This design was run with a modified .lib file in place of the original IHP SG13G2 PDK's. Gate delays, capacitances and power were changed (see the excerpt below), so these are not the results of the original IHP SG13G2. The PDK's .lef, .gds and wire RC files are unchanged.

--- config.mk ---
export PLATFORM = ihp-sg13g2
export DESIGN_NAME = regfile64_wb_sched_flat
export DESIGN_NICKNAME = d
export VERILOG_FILES = /design/src/rtl/regfile64_wb_sched_pkg.sv /design/src/rtl/regfile64_wb_sched_if.sv /design/src/rtl/regfile64_wb_sched_arb.sv /design/src/rtl/regfile64_wb_sched.sv /design/src/flat_wrapper.sv
export SDC_FILE = /design/constraint.sdc
export NUM_CORES = 1
export LEC_CHECK = 0
export BUFFER_PORTS_ARGS = -buffer_cell sg13g2_buf_4
export CORE_MARGIN = 25
export CORE_UTILIZATION = 48
export CTS_CLUSTER_DIAMETER = 50
export CTS_CLUSTER_SIZE = 8
export DETAILED_ROUTE_END_ITERATION = 10
export GPL_ROUTABILITY_DRIVEN = 0
export LIB_FILES = /design/modified/sg13g2_stdcell_typ_1p20V_25C.lib
export PLACE_DENSITY = 0.84
export SLEW_MARGIN = 0
export SYNTH_ARGS = -nofsm -noshare
export SYNTH_HDL_FRONTEND = slang
export SYNTH_HIERARCHICAL = 1
export SYNTH_SLANG_ARGS = --single-unit
--- constraint.sdc ---
create_clock -name Clk -period 0.8 [get_ports Clk]
set_input_delay 0.08 -clock Clk [delete_from_list [all_inputs] [get_ports Clk]]
set_output_delay 0.08 -clock Clk [all_outputs]
set_load 0.01 [all_outputs]
--- src/rtl/regfile64_wb_sched_pkg.sv ---
// Shared widths and writeback source encodings for the regfile64 write path.
package regfile_pkg;
  localparam int unsigned DATA_W = 64;
  localparam int unsigned ADDR_W = 5;
  localparam int unsigned NREGS  = 32;

  typedef enum logic {
    SRC_A = 1'b0,
    SRC_B = 1'b1
  } src_e;
endpackage

--- src/rtl/regfile64_wb_sched_if.sv ---
// Writeback request bundle for both sources (A = ALU, B = load) toward the scheduler.
interface regfile64_wb_sched_if #(
  parameter int unsigned ADDR_W = regfile_pkg::ADDR_W,
  parameter int unsigned DATA_W = regfile_pkg::DATA_W
) ();
  logic              a_valid;
  logic [ADDR_W-1:0] a_addr;
  logic [DATA_W-1:0] a_data;
  logic              a_ready;
  logic              b_valid;
  logic [ADDR_W-1:0] b_addr;
  logic [DATA_W-1:0] b_data;
  logic              b_ready;

  modport master (
    output a_valid, a_addr, a_data, b_valid, b_addr, b_data,
    input  a_ready, b_ready
  );

  modport slave (
    input  a_valid, a_addr, a_data, b_valid, b_addr, b_data,
    output a_ready, b_ready
  );
endinterface

--- src/rtl/regfile64_wb_sched_arb.sv ---
// Two-way round-robin arbiter; grants are suppressed while reset is held.
module rr_arb2
  import regfile_pkg::*;
#(
  parameter bit PRIO_INIT = 1'b0
) (
  input  logic       clk,
  input  logic       rst,
  input  logic [1:0] req,
  output logic [1:0] grant
);
  src_e last_q, last_d;

  always_comb begin
    grant = '0;
    if (!rst) begin
      unique case (req)
        2'b01:   grant = 2'b01;
        2'b10:   grant = 2'b10;
        2'b11:   grant = (last_q == SRC_A) ? 2'b10 : 2'b01;
        default: grant = '0;
      endcase
    end
  end

  always_comb begin
    last_d = last_q;
    if (grant[SRC_B])      last_d = SRC_B;
    else if (grant[SRC_A]) last_d = SRC_A;
  end

  always_ff @(posedge clk) begin
    if (rst) last_q <= src_e'(~PRIO_INIT);
    else     last_q <= last_d;
  end
endmodule

--- src/rtl/regfile64_wb_sched.sv ---
// Shares the regfile64 write port between ALU and load writebacks and tracks pending destinations.
module regfile64_wb_sched
  import regfile_pkg::*;
#(
  parameter int unsigned DATA_W    = regfile_pkg::DATA_W,
  parameter int unsigned ADDR_W    = regfile_pkg::ADDR_W,
  parameter int unsigned NREGS     = regfile_pkg::NREGS,
  parameter bit          PRIO_INIT = 1'b0
) (
  input  logic                Clk,
  input  logic                Reset,
  regfile64_wb_sched_if.slave wb,
  input  logic                issue_valid,
  input  logic [ADDR_W-1:0]   issue_addr,
  output logic                issue_stall,
  input  logic [ADDR_W-1:0]   chk_r_addr,
  input  logic [ADDR_W-1:0]   chk_s_addr,
  output logic                r_busy,
  output logic                s_busy,
  output logic                W_en,
  output logic [ADDR_W-1:0]   W_Addr,
  output logic [DATA_W-1:0]   WR,
  output logic                err_spurious
);
  logic [1:0]        req, grant;
  logic              wen_q, wen_d;
  logic [ADDR_W-1:0] waddr_q, waddr_d;
  logic [DATA_W-1:0] wr_q, wr_d;
  logic [NREGS-1:0]  busy_q, busy_d;
  logic              err_q, err_d;
  logic              set_hit;

  assign req[SRC_A] = wb.a_valid;
  assign req[SRC_B] = wb.b_valid;

  rr_arb2 #(.PRIO_INIT(PRIO_INIT)) u_arb (
    .clk   (Clk),
    .rst   (Reset),
    .req   (req),
    .grant (grant)
  );

  assign wb.a_ready = grant[SRC_A];
  assign wb.b_ready = grant[SRC_B];

  always_comb begin
    wen_d   = |grant;
    waddr_d = waddr_q;
    wr_d    = wr_q;
    if (grant[SRC_B]) begin
      waddr_d = wb.b_addr;
      wr_d    = wb.b_data;
    end else if (grant[SRC_A]) begin
      waddr_d = wb.a_addr;
      wr_d    = wb.a_data;
    end
  end

  assign issue_stall = busy_q[issue_addr];
  assign r_busy      = busy_q[chk_r_addr];
  assign s_busy      = busy_q[chk_s_addr];
  assign set_hit     = issue_valid && !issue_stall;

  // Clear before set so a same-address claim re-owns the register; that collision is not spurious.
  always_comb begin
    busy_d = busy_q;
    err_d  = err_q;
    if (wen_q) begin
      busy_d[waddr_q] = 1'b0;
      if (!busy_q[waddr_q] && !(set_hit && (issue_addr == waddr_q)))
        err_d = 1'b1;
    end
    if (set_hit) busy_d[issue_addr] = 1'b1;
  end

  always_ff @(posedge Clk) begin
    if (Reset) begin
      wen_q   <= 1'b0;
      waddr_q <= '0;
      wr_q    <= '0;
      busy_q  <= '0;
      err_q   <= 1'b0;
    end else begin
      wen_q   <= wen_d;
      waddr_q <= waddr_d;
      wr_q    <= wr_d;
      busy_q  <= busy_d;
      err_q   <= err_d;
    end
  end

  assign W_en         = wen_q;
  assign W_Addr       = waddr_q;
  assign WR           = wr_q;
  assign err_spurious = err_q;
endmodule

--- src/flat_wrapper.sv ---
// flat-port wrapper written by rule: the top's interface ports become plain ports
module regfile64_wb_sched_flat import regfile_pkg::*;
#(
  parameter int unsigned DATA_W    = regfile_pkg::DATA_W,
  parameter int unsigned ADDR_W    = regfile_pkg::ADDR_W,
  parameter int unsigned NREGS     = regfile_pkg::NREGS,
  parameter bit          PRIO_INIT = 1'b0
)
  (Clk, Reset, issue_valid, issue_addr, issue_stall, chk_r_addr, chk_s_addr, r_busy, s_busy, W_en, W_Addr, WR, err_spurious, wb_a_valid, wb_a_addr, wb_a_data, wb_b_valid, wb_b_addr, wb_b_data, wb_a_ready, wb_b_ready);
  regfile64_wb_sched_if #(.ADDR_W(ADDR_W), .DATA_W(DATA_W)) wb_i ();
  input  logic Clk;
  input  logic Reset;
  input  logic issue_valid;
  input  logic [ADDR_W-1:0] issue_addr;
  output logic issue_stall;
  input  logic [ADDR_W-1:0] chk_r_addr;
  input  logic [ADDR_W-1:0] chk_s_addr;
  output logic r_busy;
  output logic s_busy;
  output logic W_en;
  output logic [ADDR_W-1:0] W_Addr;
  output logic [DATA_W-1:0] WR;
  output logic err_spurious;
  input wire logic [$bits(wb_i.a_valid)-1:0] wb_a_valid;
  input wire logic [$bits(wb_i.a_addr)-1:0] wb_a_addr;
  input wire logic [$bits(wb_i.a_data)-1:0] wb_a_data;
  input wire logic [$bits(wb_i.b_valid)-1:0] wb_b_valid;
  input wire logic [$bits(wb_i.b_addr)-1:0] wb_b_addr;
  input wire logic [$bits(wb_i.b_data)-1:0] wb_b_data;
  output wire logic [$bits(wb_i.a_ready)-1:0] wb_a_ready;
  output wire logic [$bits(wb_i.b_ready)-1:0] wb_b_ready;
  assign wb_i.a_valid = wb_a_valid;
  assign wb_i.a_addr = wb_a_addr;
  assign wb_i.a_data = wb_a_data;
  assign wb_i.b_valid = wb_b_valid;
  assign wb_i.b_addr = wb_b_addr;
  assign wb_i.b_data = wb_b_data;
  assign wb_a_ready = wb_i.a_ready;
  assign wb_b_ready = wb_i.b_ready;
  regfile64_wb_sched #(.DATA_W(DATA_W), .ADDR_W(ADDR_W), .NREGS(NREGS), .PRIO_INIT(PRIO_INIT)) u_core (.Clk(Clk), .Reset(Reset), .wb(wb_i), .issue_valid(issue_valid), .issue_addr(issue_addr), .issue_stall(issue_stall), .chk_r_addr(chk_r_addr), .chk_s_addr(chk_s_addr), .r_busy(r_busy), .s_busy(s_busy), .W_en(W_en), .W_Addr(W_Addr), .WR(WR), .err_spurious(err_spurious));
endmodule
--- ihp-sg13g2_excerpts/config.mk ---
# Some lines of ihp-sg13g2/config.mk
# The design's config.mk overrides what is set with ?=.
export DONT_USE_CELLS += \
sg13g2_lgcp_1 \
sg13g2_sighold \
sg13g2_slgcp_1 \
sg13g2_dfrbp_2
export IO_PLACER_V ?= Metal2
export IO_PLACER_H ?= Metal3
export MIN_ROUTING_LAYER    ?= Metal2
export MAX_ROUTING_LAYER    ?= Metal5
--- ihp-sg13g2_excerpts/tech.lef ---
# Some lines of ihp-sg13g2/lef/sg13g2_tech.lef
LAYER Metal2
  TYPE ROUTING ;
  DIRECTION VERTICAL ;
  PITCH 0.48 ;
  WIDTH 0.20 ;
END Metal2
LAYER Metal3
  TYPE ROUTING ;
  DIRECTION HORIZONTAL ;
  PITCH 0.42 ;
  WIDTH 0.20 ;
END Metal3
LAYER Metal4
  TYPE ROUTING ;
  DIRECTION VERTICAL ;
  PITCH 0.48 ;
  WIDTH 0.20 ;
END Metal4
LAYER Metal5
  TYPE ROUTING ;
  DIRECTION HORIZONTAL ;
  PITCH 0.42 ;
  WIDTH 0.20 ;
END Metal5
# Some lines of ihp-sg13g2/lef/sg13g2_stdcell.lef
SITE CoreSite
  CLASS CORE ;
  SIZE 0.48 BY 3.78 ;
END CoreSite
--- ihp-sg13g2_excerpts/setRC.tcl ---
# Some lines of ihp-sg13g2/setRC.tcl
# Resistance in kohm and capacitance in pF, per um of wire. Final timing uses extracted values instead.
set_layer_rc -layer Metal2 -resistance 2.53519E-03 -capacitance 1.69121E-04
set_layer_rc -layer Metal3 -resistance 1.54329E-03 -capacitance 1.82832E-04
set_layer_rc -layer Metal4 -resistance 6.31424E-04 -capacitance 1.66454E-04
set_layer_rc -layer Metal5 -resistance 6.84051E-04 -capacitance 8.57431E-05
set_wire_rc -signal -resistance 2.07259E-03 -capacitance 1.73072E-04
set_wire_rc -clock -resistance 2.48603E-03 -capacitance 1.44812E-04
--- ihp-sg13g2_excerpts/modified/cells.lib ---
/* modified .lib: these are not the original PDK's values */
/* Excerpt of the modified library that the flow read. It holds, for a selection of cell families,
   the type with the most instances after synthesis of run 1. Some cells of the worst setup path
   after layout of run 1 are included. Delay tables are given for some arcs of that path, cut to the
   rows and columns near its slews and loads. The other tables are samples, cut to their first index
   points. Everything else is left out. */
/* /design/modified/sg13g2_stdcell_typ_1p20V_25C.lib (modified) */
library (sg13g2_stdcell_typ_1p20V_25C) {
  delay_model : table_lookup;
  capacitive_load_unit (1,pf);
  leakage_power_unit : "1pW";
  time_unit : "1ns";
  voltage_unit : "1V";
  nom_voltage : 1.2;
  power_lut_template (POWER_7x7ds1) {
    variable_1 : input_transition_time;
    variable_2 : total_output_net_capacitance;
  }
  lu_table_template (TIMING_DELAY_7x7ds1) {
    variable_1 : input_net_transition;
    variable_2 : total_output_net_capacitance;
  }
  power_lut_template (passive_POWER_7x1ds1) {
    variable_1 : input_transition_time;
  }
  cell (sg13g2_a21oi_1) {
    area : 9.072;
    cell_leakage_power : 90.4368;
    pin (Y) {
      direction : "output";
      function : "!((A1*A2)+B1)";
      timing () {
        related_pin : "A1";
        timing_sense : negative_unate;
        timing_type : combinational;
        cell_rise (TIMING_DELAY_7x7ds1) {
          index_1 ("0.0186, 0.0966");
          index_2 ("0.001, 0.0234");
          values ( \
            "0.0342444, 0.130453", \
            "0.0530329, 0.154148" \
          );
        }
      }
      internal_power () {
        related_pin : "B1";
        rise_power (POWER_7x7ds1) {
          index_1 ("0.0186, 0.0966");
          index_2 ("0.001, 0.0234, 0.039");
          values ( \
            "0.00187406, 0.00224798, 0.00221348", \
            "0.00182439, 0.00204001, 0.00208015" \
          );
        }
      }
    }
    pin (A1) {
      direction : "input";
      capacitance : 0.00310434;
      rise_capacitance : 0.0030755;
      fall_capacitance : 0.00313318;
    }
    pin (A2) {
      direction : "input";
      capacitance : 0.00314097;
      rise_capacitance : 0.00318869;
      fall_capacitance : 0.00309325;
    }
    pin (B1) {
      direction : "input";
      capacitance : 0.00296464;
      rise_capacitance : 0.00303726;
      fall_capacitance : 0.00289202;
    }
  }
  cell (sg13g2_and3_1) {
    area : 12.7008;
    cell_leakage_power : 120.263;
    pin (X) {
      direction : "output";
      function : "(A*B*C)";
      timing () {
        related_pin : "A";
        timing_sense : positive_unate;
        timing_type : combinational;
        cell_rise (TIMING_DELAY_7x7ds1) {
          index_1 ("0.0186, 0.0966");
          index_2 ("0.001, 0.0234, 0.039");
          values ( \
            "0.0872034, 0.160543, 0.203187", \
            "0.118049, 0.191883, 0.234807" \
          );
        }
      }
    }
    pin (A) {
      direction : "input";
      capacitance : 0.00263715;
      rise_capacitance : 0.00262974;
      fall_capacitance : 0.00264454;
    }
    pin (B) {
      direction : "input";
      capacitance : 0.00261499;
      rise_capacitance : 0.00265879;
      fall_capacitance : 0.00257118;
    }
    pin (C) {
      direction : "input";
      capacitance : 0.00262338;
      rise_capacitance : 0.00267967;
      fall_capacitance : 0.00256708;
    }
  }
  cell (sg13g2_buf_1) {
    area : 7.2576;
    cell_leakage_power : 56.2617;
    pin (X) {
      direction : "output";
      function : "A";
    }
    pin (A) {
      direction : "input";
      capacitance : 0.00158437;
      rise_capacitance : 0.00160491;
      fall_capacitance : 0.00156383;
    }
  }
  cell (sg13g2_buf_2) {
    area : 9.072;
    pin (X) {
      direction : "output";
      function : "A";
      timing () {
        related_pin : "A";
        timing_sense : positive_unate;
        timing_type : combinational;
        cell_rise (TIMING_DELAY_7x7ds1) {
          index_1 ("0.0186, 0.0966");
          index_2 ("0.001, 0.0468");
          values ( \
            "0.0364444, 0.0820313", \
            "0.0607805, 0.10707" \
          );
        }
      }
    }
    pin (A) {
      direction : "input";
      capacitance : 0.00183348;
      rise_capacitance : 0.0018641;
      fall_capacitance : 0.00180286;
    }
  }
  cell (sg13g2_dfrbpq_1) {
    area : 48.9888;
    cell_leakage_power : 255.258;
    pin (Q) {
      direction : "output";
      function : "IQ";
    }
    pin (CLK) {
      direction : "input";
      capacitance : 0.00235423;
      rise_capacitance : 0.00252395;
      fall_capacitance : 0.00215622;
      internal_power () {
        rise_power (passive_POWER_7x1ds1) {
          index_1 ("0.0186, 0.0966, 0.174");
          values ( \
            "0.0132562, 0.0127926, 0.0128243" \
          );
        }
      }
    }
    pin (D) {
      direction : "input";
      capacitance : 0.00120668;
      rise_capacitance : 0.0011981;
      fall_capacitance : 0.00121526;
    }
    pin (RESET_B) {
      direction : "input";
      capacitance : 0.00432366;
      rise_capacitance : 0.0043321;
      fall_capacitance : 0.00431662;
    }
    ff (IQ,IQN) {
      clear : "RESET_B'";
      clocked_on : "CLK";
      next_state : "D";
    }
  }
  cell (sg13g2_dfrbpq_2) {
    area : 50.8032;
    pin (Q) {
      direction : "output";
      function : "IQ";
      timing () {
        related_pin : "CLK";
        timing_sense : non_unate;
        timing_type : rising_edge;
        cell_rise (TIMING_DELAY_7x7ds1) {
          index_1 ("0.0186, 0.0966, 0.174");
          index_2 ("0.001, 0.0468");
          values ( \
            "0.142357, 0.203358", \
            "0.174274, 0.235267", \
            "0.196108, 0.257088" \
          );
        }
      }
    }
    pin (CLK) {
      direction : "input";
      capacitance : 0.0023622;
      rise_capacitance : 0.00253221;
      fall_capacitance : 0.00216385;
    }
    pin (D) {
      direction : "input";
      capacitance : 0.00120979;
      rise_capacitance : 0.00120133;
      fall_capacitance : 0.00121825;
    }
    pin (RESET_B) {
      direction : "input";
      capacitance : 0.00436111;
      rise_capacitance : 0.00436992;
      fall_capacitance : 0.00435378;
    }
    ff (IQ,IQN) {
      clear : "RESET_B'";
      clocked_on : "CLK";
      next_state : "D";
    }
  }
  cell (sg13g2_inv_1) {
    area : 5.4432;
    cell_leakage_power : 44.7323;
    pin (Y) {
      direction : "output";
      function : "!(A)";
      timing () {
        related_pin : "A";
        timing_sense : negative_unate;
        timing_type : combinational;
        cell_rise (TIMING_DELAY_7x7ds1) {
          index_1 ("0.0186, 0.0966");
          index_2 ("0.001, 0.0234");
          values ( \
            "0.0162461, 0.0670686", \
            "0.0314684, 0.100629" \
          );
        }
      }
    }
    pin (A) {
      direction : "input";
      capacitance : 0.00286745;
      rise_capacitance : 0.0029192;
      fall_capacitance : 0.00281571;
    }
  }
  cell (sg13g2_mux4_1) {
    area : 38.1024;
    cell_leakage_power : 251.087;
    pin (X) {
      direction : "output";
      function : "(A0*(!S0*!S1))+(A1*(S0*!S1))+(A2*(!S0*S1))+(A3*(S0*S1))";
      timing () {
        related_pin : "A3";
        timing_sense : positive_unate;
        timing_type : combinational;
        cell_rise (TIMING_DELAY_7x7ds1) {
          index_1 ("0.0186, 0.0966");
          index_2 ("0.001, 0.0234, 0.039");
          values ( \
            "0.0858241, 0.135675, 0.163637", \
            "0.107882, 0.157841, 0.185748" \
          );
        }
      }
      internal_power () {
        related_pin : "S1";
        rise_power (POWER_7x7ds1) {
          index_1 ("0.0186, 0.0966, 0.174");
          index_2 ("0.001, 0.0234");
          values ( \
            "0.0101136, 0.0105205", \
            "0.0105126, 0.0110055", \
            "0.0108825, 0.0112553" \
          );
        }
      }
    }
    pin (A0) {
      direction : "input";
      capacitance : 0.00250416;
      rise_capacitance : 0.00254329;
      fall_capacitance : 0.00246503;
    }
    pin (A1) {
      direction : "input";
      capacitance : 0.00248377;
      rise_capacitance : 0.0025205;
      fall_capacitance : 0.00244705;
    }
    pin (A2) {
      direction : "input";
      capacitance : 0.00250295;
      rise_capacitance : 0.00254052;
      fall_capacitance : 0.00246537;
    }
    pin (A3) {
      direction : "input";
      capacitance : 0.00255853;
      rise_capacitance : 0.00259505;
      fall_capacitance : 0.002522;
    }
    pin (S0) {
      direction : "input";
      capacitance : 0.0074239;
      rise_capacitance : 0.00884759;
      fall_capacitance : 0.00600021;
    }
    pin (S1) {
      direction : "input";
      capacitance : 0.00451624;
      rise_capacitance : 0.00456597;
      fall_capacitance : 0.00446652;
    }
  }
  cell (sg13g2_nand2_1) {
    area : 7.2576;
    cell_leakage_power : 56.8719;
    pin (Y) {
      direction : "output";
      function : "!(A*B)";
    }
    pin (A) {
      direction : "input";
      capacitance : 0.00227988;
      rise_capacitance : 0.00231284;
      fall_capacitance : 0.00224693;
    }
    pin (B) {
      direction : "input";
      capacitance : 0.00235271;
      rise_capacitance : 0.00244586;
      fall_capacitance : 0.00225956;
    }
  }
  cell (sg13g2_nand3_1) {
    area : 9.072;
    pin (Y) {
      direction : "output";
      function : "!(A*B*C)";
      timing () {
        related_pin : "A";
        timing_sense : negative_unate;
        timing_type : combinational;
        cell_rise (TIMING_DELAY_7x7ds1) {
          index_1 ("0.0186, 0.0966");
          index_2 ("0.001, 0.0234");
          values ( \
            "0.0251062, 0.0875995", \
            "0.0483083, 0.129721" \
          );
        }
      }
    }
    pin (A) {
      direction : "input";
      capacitance : 0.00227502;
      rise_capacitance : 0.00230343;
      fall_capacitance : 0.0022466;
    }
    pin (B) {
      direction : "input";
      capacitance : 0.0023775;
      rise_capacitance : 0.00246078;
      fall_capacitance : 0.00229422;
    }
    pin (C) {
      direction : "input";
      capacitance : 0.00235354;
      rise_capacitance : 0.0024492;
      fall_capacitance : 0.00225789;
    }
  }
  cell (sg13g2_nor2_1) {
    area : 7.2576;
    cell_leakage_power : 45.6079;
    pin (Y) {
      direction : "output";
      function : "!(A+B)";
      timing () {
        related_pin : "A";
        timing_sense : negative_unate;
        timing_type : combinational;
        cell_rise (TIMING_DELAY_7x7ds1) {
          index_1 ("0.0186, 0.0966, 0.174");
          index_2 ("0.001, 0.0234");
          values ( \
            "0.0255882, 0.105479", \
            "0.0400225, 0.124464", \
            "0.0478655, 0.14103" \
          );
        }
      }
    }
    pin (A) {
      direction : "input";
      capacitance : 0.00237173;
      rise_capacitance : 0.0023495;
      fall_capacitance : 0.00239396;
    }
    pin (B) {
      direction : "input";
      capacitance : 0.00227687;
      rise_capacitance : 0.00233436;
      fall_capacitance : 0.00221937;
    }
  }
  cell (sg13g2_o21ai_1) {
    area : 9.072;
    cell_leakage_power : 116.509;
    pin (Y) {
      direction : "output";
      function : "!((A1+A2)*B1)";
      timing () {
        related_pin : "A2";
        timing_sense : negative_unate;
        timing_type : combinational;
        cell_rise (TIMING_DELAY_7x7ds1) {
          index_1 ("0.0186, 0.0966");
          index_2 ("0.001, 0.0234, 0.039");
          values ( \
            "0.0573141, 0.212037, 0.317261", \
            "0.0861395, 0.246952, 0.352522" \
          );
        }
      }
    }
    pin (A1) {
      direction : "input";
      capacitance : 0.0023938;
      rise_capacitance : 0.00245957;
      fall_capacitance : 0.00232803;
    }
    pin (A2) {
      direction : "input";
      capacitance : 0.00237183;
      rise_capacitance : 0.00250455;
      fall_capacitance : 0.0022391;
    }
    pin (B1) {
      direction : "input";
      capacitance : 0.00227884;
      rise_capacitance : 0.00234273;
      fall_capacitance : 0.00221494;
    }
  }
  cell (sg13g2_or2_1) {
    area : 9.072;
    cell_leakage_power : 104.554;
    pin (X) {
      direction : "output";
      function : "(A+B)";
      timing () {
        related_pin : "A";
        timing_sense : positive_unate;
        timing_type : combinational;
        cell_rise (TIMING_DELAY_7x7ds1) {
          index_1 ("0.0186, 0.0966");
          index_2 ("0.001, 0.0234");
          values ( \
            "0.038893, 0.0844153", \
            "0.064536, 0.110419" \
          );
        }
      }
    }
    pin (A) {
      direction : "input";
      capacitance : 0.00167875;
      rise_capacitance : 0.00167232;
      fall_capacitance : 0.00168517;
    }
    pin (B) {
      direction : "input";
      capacitance : 0.00156204;
      rise_capacitance : 0.00159729;
      fall_capacitance : 0.00152678;
    }
  }
  cell (sg13g2_tiehi) {
    area : 7.2576;
    cell_leakage_power : 45.8722;
    pin (L_HI) {
      direction : "output";
      function : "1";
    }
  }
  cell (sg13g2_xnor2_1) {
    area : 14.5152;
    cell_leakage_power : 146.075;
    pin (Y) {
      direction : "output";
      function : "!(A^B)";
      timing () {
        related_pin : "A";
        timing_sense : non_unate;
        timing_type : combinational;
        cell_rise (TIMING_DELAY_7x7ds1) {
          index_1 ("0.0186, 0.0966, 0.174");
          index_2 ("0.001, 0.0234");
          values ( \
            "0.0478686, 0.164045", \
            "0.0721053, 0.192353", \
            "0.0871615, 0.216803" \
          );
        }
      }
    }
    pin (A) {
      direction : "input";
      capacitance : 0.00511583;
      rise_capacitance : 0.00514603;
      fall_capacitance : 0.00508563;
    }
    pin (B) {
      direction : "input";
      capacitance : 0.00463036;
      rise_capacitance : 0.00464975;
      fall_capacitance : 0.00461098;
    }
  }
}
# results with the modified .lib
Use of the excerpt's cells after synthesis of run 1
instances and area
  cell type         number  total area (um2)
  a21oi_1           149     1351.7
  dfrbpq_1          104     5094.8
  nand2_1           90      653.2
  buf_1             86      624.2
  nor2_1            81      587.9
  o21ai_1           61      553.4
  mux4_1            29      1105.0
  buf_2             11      99.8
  inv_1             10      54.4
  nand3_1           9       81.6
  xnor2_1           4       58.1
  and3_1            3       38.1
  or2_1             2       18.1
  tiehi             2       14.5
  other types (18)  159     1714.6
  total             800     12049.4

Worst setup path after layout of run 1, arc by arc
Extracted parasitics: loads include the wires, and delays are computed at the effective capacitance, not at the whole load.

launch
  kind = flip-flop to output port
  clock arrival at the launching flip-flop = 0.1565 ns

arc by arc
  cell type  arc       edge in and out  wire delay to the input (ns)  input transition (ns)  fanout  load capacitance (pF)  arc delay (ns)
  dfrbpq_2   CLK -> Q  rise -> rise     0.0000                        0.0153                 3       0.0319                 0.1816
  buf_2      A -> X    rise -> rise     0.0012                        0.0644                 2       0.0082                 0.0580
  mux4_1     A3 -> X   rise -> rise     0.0001                        0.0195                 1       0.0045                 0.0938
  nand2b_1   B -> Y    rise -> fall     0.0000                        0.0247                 1       0.0040                 0.0514
  nand3_1    A -> Y    fall -> rise     0.0000                        0.0371                 1       0.0055                 0.0440
  o21ai_1    B1 -> Y   rise -> fall     0.0000                        0.0407                 1       0.0048                 0.0523
  o21ai_1    A2 -> Y   fall -> rise     0.0000                        0.0460                 1       0.0044                 0.0916
  buf_4      A -> X    rise -> rise     0.0000                        0.0803                 1       0.0135                 0.0742

end of the path
  arrival = 0.8049 ns
  data required time = 0.7200 ns
  path slack = -0.0849 ns

# results with the modified .lib
==> impl_metrics.json, run 1 <==
{
  "fmax_mhz": 1130,
  "drt-initial-drc-count": 517,
  "hold_path.class": "in -> reg",
  "grtUsagemetal3": 0.164,
  "clock_latency_ns": 0.16,
  "ir_worst_vdd_uv": 13600,
  "finClkSkew_ns": 0.00250,
  "grt_util_metal2": 0.288,
  "grt_max_degree": 17,
  "stdcell_area_um2": 17800,
  "drive_gt1_frac": 0.291,
  "syn_to_final_growth_pct": 47.8,
  "drc_errors": 0,
  "crit_fanout": 3,
  "dp_hpwl_um": 29500,
  "layout_min_cycle_time_ns": 0.885,
  "cp_data_required_time_ns": 0.72,
  "syn_area_per_cell_um2": 15.1,
  "power.internal_mw": 14.0,
  "drt_first_pass_iters": 5,
  "synth.distinct_cells": 32,
  "grt_busiest_layer": "Metal2",
  "crit_start": "u_core/busy_q[22]",
  "pin_count": 234,
  "root_buffer": "buf_8",
  "p_switching_mw": 2.23,
  "synth_area_um2": 12000,
  "metal2_length_um": 18800,
  "ctsHoldBuffers": 0,
  "r2r_start": "u_core/busy_q[12]",
  "drv_fanout": 1,
  "slew_headroom": 0.935,
  "cp-end-kind": "output port",
  "clockBufferDepth": 2,
  "pwr-share-clk": 0.311,
  "crit_end": "s_busy",
  "holdWs_ns": 0.0495,
  "hold_viol": 0,
  "r2r_slack_ns": -0.05,
  "cap_violations": 0,
  "die-height_um": 208,
  "num_vias": 7038,
  "gr-total-overflow": 0,
  "violations": "max-fanout violations, negative setup slack",
  "slew_violations": 0,
  "ys_ff_latch": 104,
  "r2r-end": "u_core/busy_q[23]",
  "metal4WireLength_um": 2090,
  "powerDensity_nw_per_um2": 909,
  "rsz0062_at_grt": "yes",
  "grt_pass1_wl_um": 52400,
  "final_util": 0.728,
  "nets": 1379,
  "floorplan.initialDensity": 0.492,
  "tightest_slew_ns": 0.164,
  "portBuffers": 233,
  "grt.total_usage": 0.110,
  "via_per_inst": 5.74,
  "crit_type": "reg -> out",
  "wirelength_um": 36000,
  "fillers": 1130,
  "status": "complete, but fails checks",
  "cts_tree": "built",
  "timing.final.crit_share": 1.11,
  "cp.arrival_ns": 0.80,
  "crit_path_start_kind": "register",
  "grtUsagemetal4": 0.00348,
  "syn_inst": 800,
  "core_area_um2": 24500,
  "dieArea_um2": 43400,
  "nWellTaps": 0,
  "antenna_found_initial": 0,
  "avgRoutedWirePerCell_um": 29.4,
  "p_total_mw": 16.2,
  "cts_made_buffers": 17,
  "grt_pass1_vias": 6970,
  "clk_pin_slew_worst_paths_ns": 0.02,
  "rows": 41,
  "dpl_cell_area_um2": 16600,
  "ys_seq_area_frac": 0.423,
  "drtAntennaViolNets": 0,
  "swShare": 0.138,
  "setup_viol": 25,
  "wl_metal3_um": 15200,
  "die_w_um": 208,
  "cts_sinks": 104,
  "htreeDepth": 4,
  "seq_power_share": 0.553,
  "setup_slack_ns": -0.0849,
  "yosys_most_used_dff": "dfrbpq_1",
  "n_antenna_cell": 0,
  "reg2reg_depth": 9,
  "leakagePower_nw": 384,
  "yosysWarnings": 5,
  "pwr-share-comb": 0.136
}
-- power by group through the flow --
stage / clock network (mW) / logic, mW / registers (mW)
after floorplan: 0 / 1.01 / 8.99
after global placement: 0 / 2.05 / 8.97
after detailed placement: 0 / 2.09 / 8.98
after CTS: 5.08 / 2.15 / 8.94
after global routing: 5.25 / 2.37 / 8.96
final: 5.03 / 2.21 / 8.94
-- how the worst min path moves through the flow --
stage                     cells after the start          start             endpoint  slack [ns]
after floorplan                               1          Reset  u_core/u_arb/last_q        0.15
after global placement                        3   wb_b_addr[3]     u_core/W_Addr[3]        0.20
after detailed placement                      3  wb_b_data[23]        u_core/WR[23]        0.21
after CTS                                     3   wb_b_data[6]         u_core/WR[6]        0.03
after global routing                          3   wb_b_data[8]         u_core/WR[8]        0.03
final                                         3   wb_b_addr[2]     u_core/W_Addr[2]        0.05
-- metrics by stage --
| stage | cells | TNS (ns) | worst slack, ns |
|---|---|---|---|
| 2_1_floorplan | 902 | -0.00330 | -0.00330 |
| 3_3_place_gp | 1194 | -0.284 | -0.0362 |
| 3_5_place_dp | 1195 | -0.908 | -0.0643 |
| 4_1_cts | 1226 | -0.277 | -0.107 |
| 5_1_grt | 1227 | -1.97 | -0.136 |
| 6_report | 1227 | -0.713 | -0.0849 |
-- worst max-delay path, cell delays in order (launching register included) --
cell and delay (ns):
dfrbpq_2 0.18, buf_2 0.06, mux4_1 0.09, nand2b_1 0.05, nand3_1 0.04, o21ai_1 0.05
o21ai_1 0.09, buf_4 0.07
-- sequential cells by signal (all words and copies together), names as in the netlist --
name and cells:
u_core/u_arb/last_q 1, u_core/W_en 1, u_core/W_Addr 5, u_core/WR 64, u_core/busy_q 32, u_core/err_spurious 1
-- metal layers --
layer,vias up,part of all wire
Metal1,3545,-
Metal2,3197,0.52
Metal3,294,0.42
Metal4,2,0.058
Metal5,-,0.000056
-- cells by family (layout without fill, tap and decap cells) --
family                 count (synthesis)  in the layout  share of synthesized area
buffers and inverters                112            437                     0.0747
AO/OA/AOI/OAI                        215            215                      0.164
AND/OR/NAND/NOR                      319            319                      0.219
flip-flops                           104            104                      0.423
XOR/XNOR                               5              5                    0.00602
other                                  2            104                    0.00120
multiplexers                          43             43                      0.113
-- repair_timing --
action | in CTS | in global routing
gates resized for setup | 36 | 44
cloned | 0 | 0
setup buffers | 7 | 1
setup endpoints to repair | 21 | 83
pin swaps | 18 | 21
-- synth_stat cells, types with 3 or more instances --
library cell  number  area share
buf_2             11      0.0083
nand2_1           90       0.054
inv_1             10      0.0045
xnor2_1            4      0.0048
o21ai_1           61       0.046
nor4_1             5      0.0045
nor3_1             6      0.0045
dfrbpq_1         104        0.42
mux2_1            14       0.021
nand3b_1           3      0.0032
nand4_1            5      0.0045
buf_1             86       0.052
a21oi_1          149        0.11
nand3_1            9      0.0068
nor2_1            81       0.049
mux4_1            29       0.092
and3_1             3      0.0032
nor2b_1           30       0.023
nand2b_1          79       0.059
nand2_2            3      0.0027
-- placed cells by master (no fill, tap or decap), drive strengths merged, types with 3 or more instances in the layout --
cell type  instances
inv               10
tiehi            104
nand4              5
o21ai             61
mux4              29
nand3b             3
a21oi            150
nor3               7
nand3              9
nor4               5
nand2b            79
buf              427
xnor2              4
nor2b             30
and3               3
nor2              81
mux2              14
nand2             93
dfrbpq           104
-- final cells by class --
cell class | count | area, um^2 | share of cell area
clock buffer | 25 | 865 | 0.0486
sequential | 104 | 5120 | 0.287
timing repair buffer | 402 | 4900 | 0.275
multi-input combinational | 582 | 6120 | 0.343
tie | 104 | 755 | 0.0424
inverter | 10 | 56.2 | 0.00316
No activity file was read; power rests on OpenSTA's default activity.
==> run 2: changes to the inputs <==
--- a/config.mk
+++ b/config.mk
@@ -6,14 +6,14 @@
 export NUM_CORES = 1
 export LEC_CHECK = 0
 export BUFFER_PORTS_ARGS = -buffer_cell sg13g2_buf_4
-export CORE_MARGIN = 25
 export CORE_UTILIZATION = 48
-export CTS_CLUSTER_DIAMETER = 50
+export CTS_CLUSTER_DIAMETER = 100
 export CTS_CLUSTER_SIZE = 8
 export DETAILED_ROUTE_END_ITERATION = 10
 export GPL_ROUTABILITY_DRIVEN = 0
 export LIB_FILES = /design/modified/sg13g2_stdcell_typ_1p20V_25C.lib
 export PLACE_DENSITY = 0.84
+export SKIP_CTS_REPAIR_TIMING = 1
 export SLEW_MARGIN = 0
 export SYNTH_ARGS = -nofsm -noshare
 export SYNTH_HDL_FRONTEND = slang
# results with the modified .lib
==> run 2 against run 1 <==
Against the previous run:
- the flow still finishes with violations (max-fanout violations, negative setup slack)
- flip-flop and latch count did not move
- non-clock buffer count fell by 7
- core utilization fell by 0.30 points
- cell count fell by 0.57%
- clock skew barely moved
- via count fell by 1.5%
- register-to-register slack barely moved
- wire length fell by 5.6%
- critical path depth did not move
- sequential share of layout area rose by 0.17 points
- worst setup slack improved by 0.024 ns
- count of clock-buffer cells in the layout did not move
- critical path type unchanged
- largest cell class unchanged
- largest power group unchanged
==> impl_metrics.json, run 2 (synthesis gave the netlist of run 1 again) <==
{
  "status": "complete, but fails checks",
  "violations": "max-fanout violations, negative setup slack",
  "root_buffer": "buf_8",
  "setup_viol": 22,
  "pwr-share-comb": 0.134,
  "grt_max_degree": 17,
  "reg2reg_depth": 8,
  "drt_first_pass_iters": 4,
  "critPathMaxStageDelay_ns": 0.16,
  "crit_chain": "buf_8, mux4_1, nand2_2, nand3_1, o21ai_1, o21ai_1, buf_4",
  "swShare": 0.137,
  "finClkSkew_ns": 0.00255,
  "hold_viol": 0,
  "dpl_cell_area_um2": 16500,
  "drv_fanout": 1,
  "crit_family": "flip-flops",
  "antenna_found_initial": 0,
  "pwr-share-clk": 0.312,
  "cts_tree": "built",
  "slew_violations": 0,
  "rsz0062_at_grt": "yes",
  "regArea_um2": 5130,
  "fillers": 1118,
  "path_buf_inv": 2,
  "p_switching_mw": 2.22,
  "r2r_slack_ns": -0.05,
  "multi_input_area_um2": 6090,
  "cp_slowest_cell": "dfrbpq_2",
  "stdcell_area_um2": 17700,
  "slew_headroom": 0.916,
  "die_w_um": 193,
  "crit_fanout": 3,
  "timing.final.crit_share": 1.08,
  "htreeDepth": 4,
  "portBuffers": 233,
  "preCtsSetupSlack_ns": -0.124,
  "largest_reg_flops": 64,
  "final_common_cell": "buf_4",
  "leakagePower_nw": 390,
  "hold_path.class": "in -> reg",
  "layout_min_cycle_time_ns": 0.861,
  "fmax_mhz": 1160,
  "setup_slack_ns": -0.0613,
  "drc_errors": 0,
  "crit_type": "reg -> out",
  "dieArea_um2": 37400,
  "power.internal_mw": 13.9,
  "path_common_cell": "o21ai_1",
  "crit_path_start_kind": "register",
  "r2r_start": "u_core/busy_q[26]",
  "gr-total-overflow": 0,
  "nets": 1372,
  "cp-end-kind": "output port",
  "clockBufferDepth": 2,
  "layout_common_cells": "buf_4, a21oi_1, tiehi",
  "die-height_um": 193,
  "nWellTaps": 0,
  "grt_pass1_vias": 6970,
  "pin_count": 234,
  "cts_sinks": 104,
  "clk_pin_slew_worst_paths_ns": 0.02,
  "drive_gt1_frac": 0.290,
  "avgRoutedWirePerCell_um": 27.9,
  "r2r-end": "u_core/busy_q[30]",
  "cap_violations": 0,
  "dp_hpwl_um": 27300,
  "hold_depth": 3,
  "grt_pass1_wl_um": 49800,
  "clock_latency_ns": 0.15,
  "n_antenna_cell": 0,
  "wirelength_um": 34000,
  "p_total_mw": 16.1,
  "cp_data_required_time_ns": 0.72,
  "min_from": "wb_b_addr[3]",
  "syn_to_final_growth_pct": 47.2,
  "tightest_slew_ns": 0.210,
  "drt-initial-drc-count": 434,
  "seq_power_share": 0.554,
  "core_area_um2": 24500,
  "via_per_inst": 5.68,
  "whs_endpoint": "u_core/W_Addr[3]",
  "num_vias": 6933,
  "powerDensity_nw_per_um2": 910,
  "ir_worst_vdd_uv": 22000,
  "grt.total_usage": 0.119,
  "rows": 41,
  "floorplan.initialDensity": 0.492,
  "drtAntennaViolNets": 0,
  "cp.arrival_ns": 0.78,
  "cts_made_buffers": 17
}
## run 2: per-layer routing
layer / wire [um] / part of all wire / up-vias / GRT usage
Metal5: 33 / 0.00097 / - / 0
Metal3: 14700 / 0.43 / 276 / 0.185
Metal1: - / - / 3540 / -
Metal2: 17300 / 0.51 / 3111 / 0.298
Metal4: 1990 / 0.058 / 6 / 0.00428
## run 2: stage by stage
step / setup TNS [ns] / instances / hold WS, ns / utilization
after floorplan: -0.00330 / 902 / 0.154 / -
after global placement: -0.324 / 1187 / 0.205 / 0.674
after CTS: -0.809 / 1212 / 0.0319 / 0.709
final: -0.695 / 1220 / 0.0494 / 0.725
after global routing: -2.44 / 1220 / 0.0246 / 0.725
after detailed placement: -2.41 / 1187 / 0.207 / 0.674
## run 2: area by class of cell
class                   count  share of cell area
repair buffers            395               0.273
clock buffers              25              0.0488
inverters                  10             0.00307
multi-input cells         582               0.343
tie cells                 104              0.0426
flip-flops and latches    104               0.289
## run 2: worst max-delay path by stage
stage	from	endpoint	slack [ns]	cells past startpoint
2_1_floorplan	u_core/W_Addr[1]	u_core/err_spurious	-0.003	8
3_3_place_gp	issue_addr[1]	u_core/busy_q[11]	-0.03	7
3_5_place_dp	issue_addr[1]	u_core/busy_q[26]	-0.12	9
4_1_cts	u_core/busy_q[20]	s_busy	-0.11	7
5_1_grt	u_core/busy_q[22]	issue_stall	-0.14	8
6_report	u_core/busy_q[21]	s_busy	-0.06	7
## run 2: worst reg2reg max path: stages (launching register included)
cell      delay, ns
dfrbpq_1       0.16
mux4_1         0.12
nand3_1        0.05
a21oi_2        0.04
nor3_2         0.08
buf_8          0.07
nand2_2        0.10
buf_1          0.06
o21ai_1        0.06
## run 2: power by group through the flow
stage / Combinational [mW] / Sequential [mW] / Clock, mW
finish: 2.16 / 8.95 / 5.03
CTS: 2.09 / 8.94 / 5.09
global route: 2.32 / 8.96 / 5.29
global placement: 2.04 / 8.97 / 0
floorplan: 1.01 / 8.99 / 0
detailed placement: 2.07 / 8.98 / 0
